### config.mk
export PLATFORM = ihp-sg13g2
export DESIGN_NAME = next_hop_selector_flat
export DESIGN_NICKNAME = d
export VERILOG_FILES = /design/src/rtl/next_hop_selector_pkg.sv /design/src/rtl/next_hop_selector_if.sv /design/src/rtl/next_hop_selector_better_cmp.sv /design/src/rtl/next_hop_selector.sv /design/src/flat_wrapper.sv
export SDC_FILE = /design/constraint.sdc
export NUM_CORES = 1
export LEC_CHECK = 0
export ABC_CLOCK_PERIOD_IN_PS = 2300
export BUFFER_PORTS_ARGS = -buffer_cell sg13g2_buf_1
export CELL_PAD_IN_SITES_DETAIL_PLACEMENT = 2
export CELL_PAD_IN_SITES_GLOBAL_PLACEMENT = 2
export CORE_AREA = 35 35 188 191
export CTS_BUF_LIST = sg13g2_buf_8
export CTS_CLUSTER_SIZE = 5
export DETAILED_ROUTE_END_ITERATION = 7
export DIE_AREA = 0 0 223 226
export PLACE_DENSITY_LB_ADDON = 0.1
export RECOVER_POWER = 50
export SLEW_MARGIN = 5
export SYNTH_ARGS = -nofsm -noshare
export SYNTH_HDL_FRONTEND = slang
export SYNTH_SLANG_ARGS = --single-unit
### constraint.sdc
create_clock -name clk -period 2.3 [get_ports clk]
set_input_delay 0.575 -clock clk [delete_from_list [all_inputs] [get_ports clk]]
set_output_delay 0.575 -clock clk [all_outputs]
set_load 0.02 [all_outputs]
### src/rtl/next_hop_selector_pkg.sv
// Shared neighbour-table definitions: field widths, Q2.14 format, packet codes, scan FSM states.
// Imported by the next-hop selector and the Q-table updater.
package next_hop_selector_pkg;

    localparam int NH_WORD_WIDTH = 16;
    localparam int NH_ADDR_WIDTH = 5;

    // Q-values and residual energy are unsigned Q2.14
    localparam int          Q_FRAC_BITS = 14;
    localparam logic [15:0] Q_ONE       = 16'h4000;

    localparam logic [2:0] PKT_TYPE_DATA = 3'b101;

    typedef enum logic [1:0] {
        ST_IDLE  = 2'd0,
        ST_SCAN  = 2'd1,
        ST_DRAIN = 2'd2,
        ST_DONE  = 2'd3
    } nh_state_e;

endpackage

### src/rtl/next_hop_selector_if.sv
// Selector <-> neighbour bank / transmit path bundle; slave = selector, master = its environment.
interface next_hop_selector_if
    import next_hop_selector_pkg::*;
#(
    parameter int WORD_WIDTH = NH_WORD_WIDTH,
    parameter int ADDR_WIDTH = NH_ADDR_WIDTH
);
    logic                  en;
    logic [WORD_WIDTH-1:0] neighborCount;
    logic [WORD_WIDTH-1:0] energyThresh;
    logic                  rd_en;
    logic [ADDR_WIDTH-1:0] rd_addr;
    logic [WORD_WIDTH-1:0] mSourceID;
    logic [WORD_WIDTH-1:0] mSourceHops;
    logic [WORD_WIDTH-1:0] mEnergyLeft;
    logic [WORD_WIDTH-1:0] mQValue;
    logic [WORD_WIDTH-1:0] bestID;
    logic [WORD_WIDTH-1:0] bestHops;
    logic [WORD_WIDTH-1:0] bestQValue;
    logic [ADDR_WIDTH-1:0] bestIndex;
    logic                  found;
    logic                  busy;
    logic                  done;

    modport slave (
        input  en, neighborCount, energyThresh,
        input  mSourceID, mSourceHops, mEnergyLeft, mQValue,
        output rd_en, rd_addr,
        output bestID, bestHops, bestQValue, bestIndex, found, busy, done
    );

    modport master (
        output en, neighborCount, energyThresh,
        output mSourceID, mSourceHops, mEnergyLeft, mQValue,
        input  rd_en, rd_addr,
        input  bestID, bestHops, bestQValue, bestIndex, found, busy, done
    );

endinterface

### src/rtl/next_hop_selector_better_cmp.sv
// Tie-break comparator: replace current best on higher Q, or equal Q with fewer hops. Combinational.
// Also used by cluster-head selection, so it knows nothing about indices.
module nh_better_cmp #(
    parameter int WORD_WIDTH = 16
) (
    input  logic [WORD_WIDTH-1:0] cand_q_i,
    input  logic [WORD_WIDTH-1:0] cand_hops_i,
    input  logic [WORD_WIDTH-1:0] best_q_i,
    input  logic [WORD_WIDTH-1:0] best_hops_i,
    input  logic                  found_i,
    output logic                  replace_o
);

    assign replace_o = !found_i
                    || (cand_q_i > best_q_i)
                    || ((cand_q_i == best_q_i) && (cand_hops_i < best_hops_i));

endmodule

### src/rtl/next_hop_selector.sv
// Scans neighbour entries 0..cnt-1 and keeps the best (Q, then hops, then index); en->done = cnt+2 (1 if cnt==0).
// Starts are ignored unless idle. `NH_ENERGY_FILTER_EN drops entries whose energy is below energyThresh.
module next_hop_selector
    import next_hop_selector_pkg::*;
#(
    parameter int WORD_WIDTH = NH_WORD_WIDTH,
    parameter int ADDR_WIDTH = NH_ADDR_WIDTH
) (
    input logic                 clk,
    input logic                 nrst,
    next_hop_selector_if.slave  bus
);

    localparam int CAP = 1 << ADDR_WIDTH;

    nh_state_e             state_q, state_d;
    logic [ADDR_WIDTH-1:0] addr_q, addr_d;
    logic [ADDR_WIDTH-1:0] last_q, last_d;
    logic                  rd_vld_q;
    logic [ADDR_WIDTH-1:0] rd_idx_q;
    logic [WORD_WIDTH-1:0] best_id_q, best_id_d;
    logic [WORD_WIDTH-1:0] best_hops_q, best_hops_d;
    logic [WORD_WIDTH-1:0] best_qv_q, best_qv_d;
    logic [ADDR_WIDTH-1:0] best_idx_q, best_idx_d;
    logic                  found_q, found_d;
    logic                  replace;
    logic                  eligible;

    nh_better_cmp #(.WORD_WIDTH(WORD_WIDTH)) u_cmp (
        .cand_q_i    (bus.mQValue),
        .cand_hops_i (bus.mSourceHops),
        .best_q_i    (best_qv_q),
        .best_hops_i (best_hops_q),
        .found_i     (found_q),
        .replace_o   (replace)
    );

`ifdef NH_ENERGY_FILTER_EN
    assign eligible = (bus.mEnergyLeft >= bus.energyThresh);
`else
    assign eligible = 1'b1;
    wire unused_energy = ^{bus.mEnergyLeft, bus.energyThresh};
`endif

    always_comb begin
        state_d     = state_q;
        addr_d      = addr_q;
        last_d      = last_q;
        best_id_d   = best_id_q;
        best_hops_d = best_hops_q;
        best_qv_d   = best_qv_q;
        best_idx_d  = best_idx_q;
        found_d     = found_q;

        // Compare stage: bank data for the read issued last cycle
        if (rd_vld_q && eligible && replace) begin
            best_id_d   = bus.mSourceID;
            best_hops_d = bus.mSourceHops;
            best_qv_d   = bus.mQValue;
            best_idx_d  = rd_idx_q;
            found_d     = 1'b1;
        end

        case (state_q)
            ST_IDLE: begin
                if (bus.en) begin
                    best_id_d   = '0;
                    best_hops_d = '0;
                    best_qv_d   = '0;
                    best_idx_d  = '0;
                    found_d     = 1'b0;
                    addr_d      = '0;
                    if (bus.neighborCount >= WORD_WIDTH'(CAP)) begin
                        last_d = '1;
                    end else begin
                        last_d = ADDR_WIDTH'(bus.neighborCount - WORD_WIDTH'(1));
                    end
                    state_d = (bus.neighborCount == '0) ? ST_DONE : ST_SCAN;
                end
            end
            ST_SCAN: begin
                if (addr_q == last_q) begin
                    state_d = ST_DRAIN;
                end else begin
                    addr_d = addr_q + ADDR_WIDTH'(1);
                end
            end
            ST_DRAIN: state_d = ST_DONE;
            ST_DONE:  state_d = ST_IDLE;
            default:  state_d = ST_IDLE;
        endcase
    end

    always_ff @(posedge clk) begin
        if (nrst) begin
            state_q     <= ST_IDLE;
            addr_q      <= '0;
            last_q      <= '0;
            rd_vld_q    <= 1'b0;
            rd_idx_q    <= '0;
            best_id_q   <= '0;
            best_hops_q <= '0;
            best_qv_q   <= '0;
            best_idx_q  <= '0;
            found_q     <= 1'b0;
        end else begin
            state_q     <= state_d;
            addr_q      <= addr_d;
            last_q      <= last_d;
            rd_vld_q    <= (state_q == ST_SCAN);
            rd_idx_q    <= addr_q;
            best_id_q   <= best_id_d;
            best_hops_q <= best_hops_d;
            best_qv_q   <= best_qv_d;
            best_idx_q  <= best_idx_d;
            found_q     <= found_d;
        end
    end

    assign bus.rd_en      = (state_q == ST_SCAN);
    assign bus.rd_addr    = addr_q;
    assign bus.busy       = (state_q == ST_SCAN) || (state_q == ST_DRAIN);
    assign bus.done       = (state_q == ST_DONE);
    assign bus.bestID     = best_id_q;
    assign bus.bestHops   = best_hops_q;
    assign bus.bestQValue = best_qv_q;
    assign bus.bestIndex  = best_idx_q;
    assign bus.found      = found_q;

endmodule

### src/flat_wrapper.sv
// flat-port wrapper written by rule: the top's interface ports become plain ports
module next_hop_selector_flat import next_hop_selector_pkg::*;
#(
    parameter int WORD_WIDTH = NH_WORD_WIDTH,
    parameter int ADDR_WIDTH = NH_ADDR_WIDTH
)
  (clk, nrst, bus_en, bus_neighborCount, bus_energyThresh, bus_mSourceID, bus_mSourceHops, bus_mEnergyLeft, bus_mQValue, bus_rd_en, bus_rd_addr, bus_bestID, bus_bestHops, bus_bestQValue, bus_bestIndex, bus_found, bus_busy, bus_done);
  next_hop_selector_if #(.WORD_WIDTH(WORD_WIDTH), .ADDR_WIDTH(ADDR_WIDTH)) bus_i ();
  input logic clk;
  input logic nrst;
  input wire logic [$bits(bus_i.en)-1:0] bus_en;
  input wire logic [$bits(bus_i.neighborCount)-1:0] bus_neighborCount;
  input wire logic [$bits(bus_i.energyThresh)-1:0] bus_energyThresh;
  input wire logic [$bits(bus_i.mSourceID)-1:0] bus_mSourceID;
  input wire logic [$bits(bus_i.mSourceHops)-1:0] bus_mSourceHops;
  input wire logic [$bits(bus_i.mEnergyLeft)-1:0] bus_mEnergyLeft;
  input wire logic [$bits(bus_i.mQValue)-1:0] bus_mQValue;
  output wire logic [$bits(bus_i.rd_en)-1:0] bus_rd_en;
  output wire logic [$bits(bus_i.rd_addr)-1:0] bus_rd_addr;
  output wire logic [$bits(bus_i.bestID)-1:0] bus_bestID;
  output wire logic [$bits(bus_i.bestHops)-1:0] bus_bestHops;
  output wire logic [$bits(bus_i.bestQValue)-1:0] bus_bestQValue;
  output wire logic [$bits(bus_i.bestIndex)-1:0] bus_bestIndex;
  output wire logic [$bits(bus_i.found)-1:0] bus_found;
  output wire logic [$bits(bus_i.busy)-1:0] bus_busy;
  output wire logic [$bits(bus_i.done)-1:0] bus_done;
  assign bus_i.en = bus_en;
  assign bus_i.neighborCount = bus_neighborCount;
  assign bus_i.energyThresh = bus_energyThresh;
  assign bus_i.mSourceID = bus_mSourceID;
  assign bus_i.mSourceHops = bus_mSourceHops;
  assign bus_i.mEnergyLeft = bus_mEnergyLeft;
  assign bus_i.mQValue = bus_mQValue;
  assign bus_rd_en = bus_i.rd_en;
  assign bus_rd_addr = bus_i.rd_addr;
  assign bus_bestID = bus_i.bestID;
  assign bus_bestHops = bus_i.bestHops;
  assign bus_bestQValue = bus_i.bestQValue;
  assign bus_bestIndex = bus_i.bestIndex;
  assign bus_found = bus_i.found;
  assign bus_busy = bus_i.busy;
  assign bus_done = bus_i.done;
  next_hop_selector #(.WORD_WIDTH(WORD_WIDTH), .ADDR_WIDTH(ADDR_WIDTH)) u_core (.clk(clk), .nrst(nrst), .bus(bus_i));
endmodule
==> out/results.txt, run 1 <==
Synth-to-layout area growth: 23.3%
Post-synthesis register bit count: 72
1st-iter DRT viols: 144
Initial antenna violation count: 0
Switching power: 0.647 mW
Post-CTS Setup Inserts: 0
Hold Vio Cnt, Final: 0
Clock sink count: 72
Buf/Inv on CP: 3
Global-route wire length before repair: 30400 um
FF-to-FF setup slack: 0.44 ns
Share of cells above drive strength 1: 5.38%
GRT Total Usage: 5.49%
Finished Layout Cells: 688
Critical R2R Capture: u_core.bus.bestID[10]
Failing checks: max-fanout violations
Via count: 3524
Nets: 781
Cts bufs inserted: 17
RR Startpoint: u_core.bus.bestQValue[11]
Hold-critical path depth: 2
Startpoint types: primary input
Mean area per synthesized cell: 17.1 um2
Tmin final: 2.06 ns
Clock transition at the registers of the reported paths: 0.03 ns
Synth Instances: 455
Period utilisation layout: 89.6%
Final WL: 20400 um
DP Worst Slack: -0.0610 ns
Antenna cells: 0
Hold endpoint: u_core.last_q[4]
CP required: 2.42 ns
Post-synth cell types: 32
Post-CTS resize count: 0
Root buffer cell: buf_8
IO Port Bufs: 128
Pwr dens: 332 nW/um2
Vias in the first global route: 4027
Clock skew: 0.00359 ns
Final setup violating endpoints: 0
Max-fanout violation count: 1
# Taps: 0
Sequential power share: 57.0%
CTS H-tree depth: 4
Sw Ratio: 20.3%
Setup CP Type: in -> reg
CP delay by family, top: simple AND/OR/NAND/NOR gates
Row cnt: 40
Maxcap violations: 0
Vias/cell: 5.12
Initial core utilization: 33.7%
# IOs: 161
Combinational Power Share: 14.3%
Max VDD drop: 7.82 mV
Placed instance count: 663
Crit path top cell by count: buf_1
Chip height: 226 um
Critical Path AT: 2.18 ns
Relative max-transition margin: 80.7%
Core area: 23100 um2
HP Start: u_core.last_q[4]
Clk pwr share: 28.6%
FF-to-FF path depth: 9
CP Capture Type: register
Avg WL per Cell: 29.6 um
DRC viols: 0
Crit-path cells: buf_1 -> xor2_1 -> or3_1 -> nor4_2 -> nand4_1 -> and2_1 -> a221oi_1 -> buf_2 -> buf_1 -> mux2_1
Lkg Pwr: 859 nW
Max Transition Viols Final: 0
Warnings, synthesis: 1
First-pass detailed-route iteration total: 4
P_int: 2.54 mW
RSZ-0062 raised after global routing: no
Crit-path slowest cell: nor4_2
Final WS setup: 0.239 ns
Maximum fanout along the worst path: 8
F_max: 0.485 GHz
Worst-Margin Slew: 0.484 ns
Synth Flop Type: dfrbpq_1
CP peak stage delay: 0.21 ns
RePlAce Congestion: 0.535
Cell Area, Synth: 7790 um2
Bufs on Longest Clock Path: 2
Status: finished with violations
Die width: 223 um
Hold Crit Class: reg -> reg
Total grt overflow: 0
Routed Antenna Nets: 0
DP HPWL: 17100 um
Cts hold-fix bufs: 0
Pin count of the biggest net entering global routing: 17
Clock latency on the worst-skew pair: 0.23 ns
CTS tree: built
Post-synthesis sequential area ratio: 45.3%
DIE AREA: 50400 um2
[area by class of cell]
class	count	area, um2
Multi-Input combinational cell	333	3740
Inverter	24	131
Fill cell	1599	13500
Clock inverter	8	43.5
Sequential cell	72	3530
Timing Repair Buffer	162	1240
Clock buffer	17	401
Tie cell	72	523
[worst max path at each step]
stage	startpoint	slack (ns)	to	cells after the start
final	bus_mQValue[11]	0.24	u_core.bus.bestID[10]	10
after global routing	bus_mQValue[14]	0.09	u_core.bus.bestID[9]	10
after CTS	bus_mQValue[11]	0.20	u_core.bus.bestID[13]	10
after detailed placement	bus_mQValue[11]	-0.06	u_core.bus.bestID[10]	10
after global placement	bus_mQValue[11]	-0.04	u_core.bus.bestID[2]	10
after floorplan	bus_mQValue[2]	0.40	u_core.bus.bestHops[1]	9
[cells by family after synthesis]
family | after synthesis | share of synthesized area (%)
multiplexers | 53 | 12.4
flip-flops | 72 | 45.3
buffers and inverters | 49 | 6.66
AND/OR/NAND/NOR | 210 | 24.8
XOR/XNOR | 27 | 5.03
other | 1 | 0.0932
AO/OA/AOI/OAI | 43 | 5.68
[power by group through the flow]
stage / Clock (mW) / Sequential [mW] / Combinational [mW]
2_1_floorplan: 0 / 1.85 / 0.327
3_3_place_gp: 0 / 1.83 / 0.456
3_5_place_dp: 0 / 1.84 / 0.466
4_1_cts: 0.940 / 1.82 / 0.469
5_1_grt: 0.995 / 1.83 / 0.511
6_report: 0.914 / 1.82 / 0.458
[cells in the final DEF (no fill, tap or decap), types with 21 or more instances in the layout]
master,netlist,layout
nand2b_1,21,21
dfrbpq_1,72,72
mux2_1,50,50
tiehi,1,72
and2_1,94,94
buf_1,19,150
nor3_1,24,24
inv_1,24,32
[tightest hold or removal path: stages, from the launching register on]
cell and delay, ns:
dfrbpq_1 0.18, a21oi_1 0.08, nor2_1 0.03
[per-layer routing]
metal / share of wire (%) / vias up / GRT usage, % / wire [um]
Metal2: 56 / 1520 / 13.7 / 11400
Metal4: 0.47 / 4 / 0 / 96
Metal3: 43 / 28 / 8.70 / 8860
Metal1: - / 1972 / - / -
Metal5: 0.054 / - / 0 / 11
[stage by stage]
step	area, um2	hold WS [ns]	utilization (%)	setup TNS (ns)	total power [mW]
floorplan	8300	0.291	-	0	2.18
global placement	9160	0.315	39.7	-0.282	2.29
detailed placement	9160	0.330	39.7	-0.620	2.30
CTS	9600	0.337	41.6	0	3.23
global route	9600	0.359	41.6	0	3.33
finish	9600	0.330	41.6	0	3.19
[cell usage after synthesis, types with 6 or more instances]
cell type,count,area (um2)
nand2_1,11,79.8
nor2b_1,13,118
nand3_1,7,63.5
nand2b_1,21,191
mux2_1,50,907
o21ai_1,19,172
inv_1,24,131
xor2_1,8,116
a22oi_1,7,75.9
nand4_1,6,65.3
nor3_1,24,218
xnor2_1,19,276
dfrbpq_1,72,3530
buf_1,19,138
a221oi_1,6,87.1
nor2_1,17,123
a21oi_1,9,81.6
and2_1,94,853
[state kept, by name, summed over array words and instances (netlist names), 2 cells and up]
signal                 flops
u_core.bus.bestIndex       5
u_core.rd_idx_q            5
u_core.bus.bestID         16
u_core.state_q             2
u_core.bus.rd_addr         5
u_core.bus.bestQValue     16
u_core.bus.bestHops       16
u_core.last_q              5
(Power assumes the default switching activity.)
==> run 2, diff against run 1 <==
--- a/config.mk
+++ b/config.mk
@@ -5,15 +5,16 @@
 export SDC_FILE = /design/constraint.sdc
 export NUM_CORES = 1
 export LEC_CHECK = 0
+export ABC_AREA = 1
 export ABC_CLOCK_PERIOD_IN_PS = 2300
 export BUFFER_PORTS_ARGS = -buffer_cell sg13g2_buf_1
 export CELL_PAD_IN_SITES_DETAIL_PLACEMENT = 2
 export CELL_PAD_IN_SITES_GLOBAL_PLACEMENT = 2
-export CORE_AREA = 35 35 188 191
+export CORE_AREA = 35 35 197 200
 export CTS_BUF_LIST = sg13g2_buf_8
 export CTS_CLUSTER_SIZE = 5
 export DETAILED_ROUTE_END_ITERATION = 7
-export DIE_AREA = 0 0 223 226
+export DIE_AREA = 0 0 232 235
 export PLACE_DENSITY_LB_ADDON = 0.1
 export RECOVER_POWER = 50
 export SLEW_MARGIN = 5
==> out/results.txt, run 2 <==
Max Transition Viols Final: 0
Clock skew: 0.00717 ns
Multi-input logic area: 3750 um2
CP delay by family, top: simple AND/OR/NAND/NOR gates
Maxcap violations: 0
RSZ-0062 raised after global routing: no
Fin area: 10100 um2
First-pass detailed-route iteration total: 4
Synth top area share: 42.6%
Row cnt: 42
1st-iter DRT viols: 91
Via count: 4090
Synth Instances: 587
Startpoint types: primary input
Nets: 918
Buf/Inv on CP: 5
Register Area: 3530 um2
Pin count of the biggest net entering global routing: 17
Total grt overflow: 0
Synth-to-layout area growth: 22.2%
Antenna cells: 0
Vias/cell: 4.96
CTS H-tree depth: 4
Post-synth cell types: 30
Tmin final: 1.96 ns
Initial core utilization: 32.2%
Routed Antenna Nets: 0
CTS tree: built
Post-CTS resize count: 0
Synth area leader: dfrbpq_1
RePlAce Congestion: 0.558
Final setup violating endpoints: 0
DIE AREA: 54500 um2
Largest cells by area after synthesis: dfrbpq_1 (43%), nand2_1 (8.2%), nor2b_2 (8.0%), nand3_1 (6.5%), inv_1 (6.2%)
Status: finished with violations
Crit-path cells: buf_1 -> inv_2 -> nand2_2 -> nand3_1 -> nand2b_2 -> nor2_2 -> nand2_2 -> inv_2 -> nand4_1 -> nor2_1 -> nand2_1 -> nand2_2 -> buf_1 -> buf_1 -> nand3_1 -> nand2_1 -> nor2b_2
Lkg Pwr: 983 nW
Worst-Margin Slew: 0.215 ns
Post-synthesis register bit count: 72
Period utilisation layout: 85.2%
Hold Vio Cnt, Final: 0
GRT Total Usage: 5.47%
Crit-path slowest cell: buf_1
FF-to-FF path depth: 16
Max VDD drop: 4.25 mV
Failing checks: max-fanout violations
Pwr dens: 352 nW/um2
Root buffer cell: buf_8
Mean area per synthesized cell: 14.1 um2
CP peak stage delay: 0.23 ns
Global-route wire length before repair: 33400 um
Synth cell count leaders: inv_1 (94), nand2_1 (94), dfrbpq_1 (72), nand3_1 (59), nor2b_2 (52)
Hold Crit Class: reg -> reg
Synth Flop Type: dfrbpq_1
Post-CTS Setup Inserts: 0
# IOs: 161
Cts hold-fix bufs: 0
Bufs on Longest Clock Path: 2
CP Capture Type: register
Warnings, synthesis: 1
Worst path depth: 17
Max-fanout violation count: 1
F_max: 0.510 GHz
Avg WL per Cell: 26.8 um
Share of cells above drive strength 1: 17.2%
Vias in the first global route: 4713
Commonest non-fill, non-tap cell in the layout: buf_1
# Taps: 0
CP required: 2.42 ns
DP HPWL: 18800 um
Setup CP Type: in -> reg
Hold-critical path depth: 2
Die width: 232 um
Maximum fanout along the worst path: 8
IO Port Bufs: 128
# fillers: 1854
Final WL: 22100 um
Chip height: 235 um
Clock latency on the worst-skew pair: 0.24 ns
Cts bufs inserted: 17
Initial antenna violation count: 0
Clock sink count: 72
Commonest cells after routing, fill and taps aside: buf_1 (161), inv_1 (102), nand2_1 (94)
Critical Path AT: 2.08 ns
Setup_tns: 0 ns
Hold Slack: 0.325 ns
Core area: 25700 um2
Cell Area, Synth: 8280 um2
Post-synthesis sequential area ratio: 42.6%
DRC viols: 0
Relative max-transition margin: 91.4%
Placed Area: 9670 um2
Clock transition at the registers of the reported paths: 0.03 ns
-- run 2: kinds of logic after synthesis --
group / synth area share, %
and+or+nand+nor: 39.2
buffers and inverters: 12.1
DFF: 42.6
AOI/OAI and AO/OA: 5.21
xor gates and xnor gates: 0.876
other: 0.0876
-- run 2: worst reg2reg max path, stage by stage, from the launching register on --
cell      delay, ns
dfrbpq_1       0.22
inv_4          0.04
nor2_1         0.04
nor2_2         0.05
nor2b_2        0.11
nor2b_2        0.12
nand2_2        0.08
inv_2          0.04
nand4_1        0.14
nor2_1         0.09
nand2_1        0.07
nand2_2        0.05
buf_1          0.17
buf_1          0.23
nand3_1        0.13
nand2_1        0.07
nor2b_2        0.03
-- run 2: per-layer routing --
| layer | vias to the layer above | part of all wire, % | wire (um) | track usage (%) |
|---|---|---|---|---|
| Metal1 | 2269 | - | - | - |
| Metal5 | - | 0 | 0 | 0 |
| Metal4 | 0 | 0.52 | 115 | 0 |
| Metal2 | 1797 | 54 | 11800 | 13.2 |
| Metal3 | 24 | 46 | 10100 | 9.09 |
-- run 2: power breakdown --
part | switching [mW] | total, mW | internal [mW]
registers | 0.0509 | 1.89 | 1.84
logic | 0.392 | 0.737 | 0.344
clock network | 0.382 | 0.931 | 0.548
total | 0.826 | 3.56 | 2.73
-- run 2: final cells by class --
| type | count | area share (%) |
|---|---|---|
| inverters | 102 | 5.70 |
| clock buffers | 17 | 3.96 |
| flip-flops and latches | 72 | 34.9 |
| multi-input cells | 386 | 37.0 |
| repair buffers | 168 | 12.9 |
| clock inverters | 8 | 0.430 |
| tie cells | 72 | 5.16 |
-- run 2: path summary, 6_finish.rpt --
check | from | end | slack (ns)
min reg2reg | u_core.last_q[2] | u_core.last_q[2] | 0.32
max reg2reg | u_core.bus.bestQValue[10] | u_core.bus.bestHops[9] | 0.52
max | bus_mQValue[15] | u_core.bus.bestHops[9] | 0.34
min | u_core.last_q[2] | u_core.last_q[2] | 0.32
-- run 2: through the flow --
stage                     std cells  util [%]  total power [mW]  worst slack, ns
after detailed placement        800      37.7              2.66           0.0384
after CTS                       825      39.4              3.60            0.296
after global placement          800      37.7              2.64           0.0949
after floorplan                 658         -              2.46            0.509
final                           825      39.4              3.56            0.340
after global routing            825      39.4              3.73            0.124
==> run 3, diff against run 2 <==
--- a/config.mk
+++ b/config.mk
@@ -10,14 +10,15 @@
 export BUFFER_PORTS_ARGS = -buffer_cell sg13g2_buf_1
 export CELL_PAD_IN_SITES_DETAIL_PLACEMENT = 2
 export CELL_PAD_IN_SITES_GLOBAL_PLACEMENT = 2
-export CORE_AREA = 35 35 197 200
+export CORE_AREA = 35 35 190 193
 export CTS_BUF_LIST = sg13g2_buf_8
 export CTS_CLUSTER_SIZE = 5
 export DETAILED_ROUTE_END_ITERATION = 7
-export DIE_AREA = 0 0 232 235
+export DIE_AREA = 0 0 225 228
 export PLACE_DENSITY_LB_ADDON = 0.1
 export RECOVER_POWER = 50
 export SLEW_MARGIN = 5
 export SYNTH_ARGS = -nofsm -noshare
 export SYNTH_HDL_FRONTEND = slang
+export SYNTH_HIERARCHICAL = 1
 export SYNTH_SLANG_ARGS = --single-unit
==> out/results.txt, run 3 <==
Core area: 24000 um2
RePlAce Congestion: 0.549
Setup_tns: 0 ns
Root buffer cell: buf_8
Global-route wire length before repair: 29500 um
DP HPWL: 16400 um
Initial antenna violation count: 0
Nets: 836
Placed instance count: 718
Synth top area share: 48.4%
IO Port Bufs: 128
Tmin final: 1.92 ns
Mean area per synthesized cell: 14.3 um2
Post-synthesis register bit count: 72
HP Start: u_core/bus.found
Post-CTS resize count: 0
Via count: 3635
Failing checks: max-fanout violations
# IOs: 161
Commonest cells after routing, fill and taps aside: buf_1 (149), nor2_1 (83), a21oi_1 (75)
Cts hold-fix bufs: 0
Chip height: 228 um
Avg WL per Cell: 26.2 um
CP required: 2.41 ns
Synth area leader: dfrbpq_1
Synth cell count leaders: nor2_1 (82), a21oi_1 (75), dfrbpq_1 (72), nand2_1 (68), nor2b_1 (59)
Register Area: 3530 um2
Post-CTS Setup Inserts: 0
Hold Crit Class: reg -> reg
Row cnt: 41
Lkg Pwr: 928 nW
Cts bufs inserted: 17
Max Transition Viols Final: 0
Status: finished with violations
Total grt overflow: 0
Maxcap violations: 0
Clock transition at the registers of the reported paths: 0.03 ns
Pwr dens: 347 nW/um2
Final WL: 19500 um
Largest cells by area after synthesis: dfrbpq_1 (48%), a21oi_1 (9.3%), nor2_1 (8.2%), nor2b_1 (7.3%), nand2_1 (6.8%)
Pin count of the biggest net entering global routing: 17
Final setup violating endpoints: 0
RR Startpoint: u_core/bus.bestQValue[8]
Initial core utilization: 30.4%
Share of cells above drive strength 1: 6.33%
CP Capture Type: register
DIE AREA: 51300 um2
Critical Path Source: bus_mQValue[11]
Critical Path AT: 2.03 ns
1st-iter DRT viols: 111
Synth-to-layout area growth: 25.2%
Routed Antenna Nets: 0
Post-synthesis sequential area ratio: 48.4%
F_max: 0.522 GHz
DRC viols: 0
Warnings, synthesis: 5
Top-count cell post-synth: nor2_1
Setup CP Type: in -> reg
Relative max-transition margin: 89.3%
Clock sink count: 72
Placed Area: 8700 um2
Final WS setup: 0.383 ns
Maximum fanout along the worst path: 8
Antenna cells: 0
RSZ-0062 raised after global routing: no
Final Power: 3.17 mW
Hold Vio Cnt, Final: 0
Cell Area, Synth: 7280 um2
Synth Instances: 510
Fin area: 9120 um2
Vias/cell: 4.89
Worst-Margin Slew: 0.267 ns
# fillers: 1744
Die width: 225 um
Clock skew: 0.00567 ns
Multi-input logic area: 3160 um2
Max VDD drop: 4.40 mV
# Taps: 0
Bufs on Longest Clock Path: 2
Finished Layout Cells: 743
Synth Flop Type: dfrbpq_1
CTS tree: built
Clock latency on the worst-skew pair: 0.23 ns
DP Worst Slack: 0.0887 ns
Vias in the first global route: 4101
GRT Total Usage: 5.19%
Period utilisation layout: 83.3%
Startpoint types: primary input
Commonest non-fill, non-tap cell in the layout: buf_1
First-pass detailed-route iteration total: 4
CTS H-tree depth: 4
Post-synth cell types: 30
Max-fanout violation count: 1
## run 3: cells by family (layout without fill, tap and decap cells)
family / Yosys count / in the layout / synth area share [%]
simple gates: 254 / 254 / 29.1
compound gates: 99 / 99 / 12.6
buf+inv: 74 / 236 / 7.77
xor+xnor: 10 / 10 / 1.99
flops: 72 / 72 / 48.4
other cells: 1 / 72 / 0.0996
## run 3: final cells by class
class                   count  area share [%]
flip-flops and latches     72            38.7
inverters                  56            3.60
tie cells                  72            5.73
clock inverters             8           0.477
repair buffers            155            12.5
multi-input cells         363            34.7
clock buffers              17            4.40
## run 3: report_power, final
part	switching, mW	internal [mW]
Clock	0.376	0.548
Sequential	0.0352	1.79
Combinational	0.267	0.152
## run 3: worst max-delay path, stage by stage
cell      delay, ns
buf_1          0.07
nand2b_1       0.10
nand2_2        0.06
nor2_2         0.06
nor2b_1        0.12
and3_1         0.15
nand2_2        0.08
a21oi_1        0.12
nand2_1        0.07
nand2_1        0.10
buf_2          0.14
buf_1          0.18
nor2b_1        0.06
a21oi_1        0.08
nor2_1         0.06
## run 3: metrics by stage
step           hold slack [ns]  util (%)
2_1_floorplan            0.317         -
3_3_place_gp             0.290      36.3
6_report                 0.308      38.1
4_1_cts                  0.312      38.2
3_5_place_dp             0.303      36.3
5_1_grt                  0.335      38.1
## run 3: worst paths after layout
path,end,slack (ns),depth (start not counted)
worst max register to register,u_core/bus.bestQValue[8],0.57,14
worst min-delay path,u_core/bus.found,0.31,2
worst max-delay path,u_core/bus.bestQValue[8],0.38,15
worst min register to register,u_core/bus.found,0.31,2
## run 3: metal layers
metal	up-vias	GRT usage, %	wire, um
Metal5	-	0	0
Metal4	0	0	79
Metal3	12	7.99	8230
Metal2	1562	13.3	11200
Metal1	2061	-	-
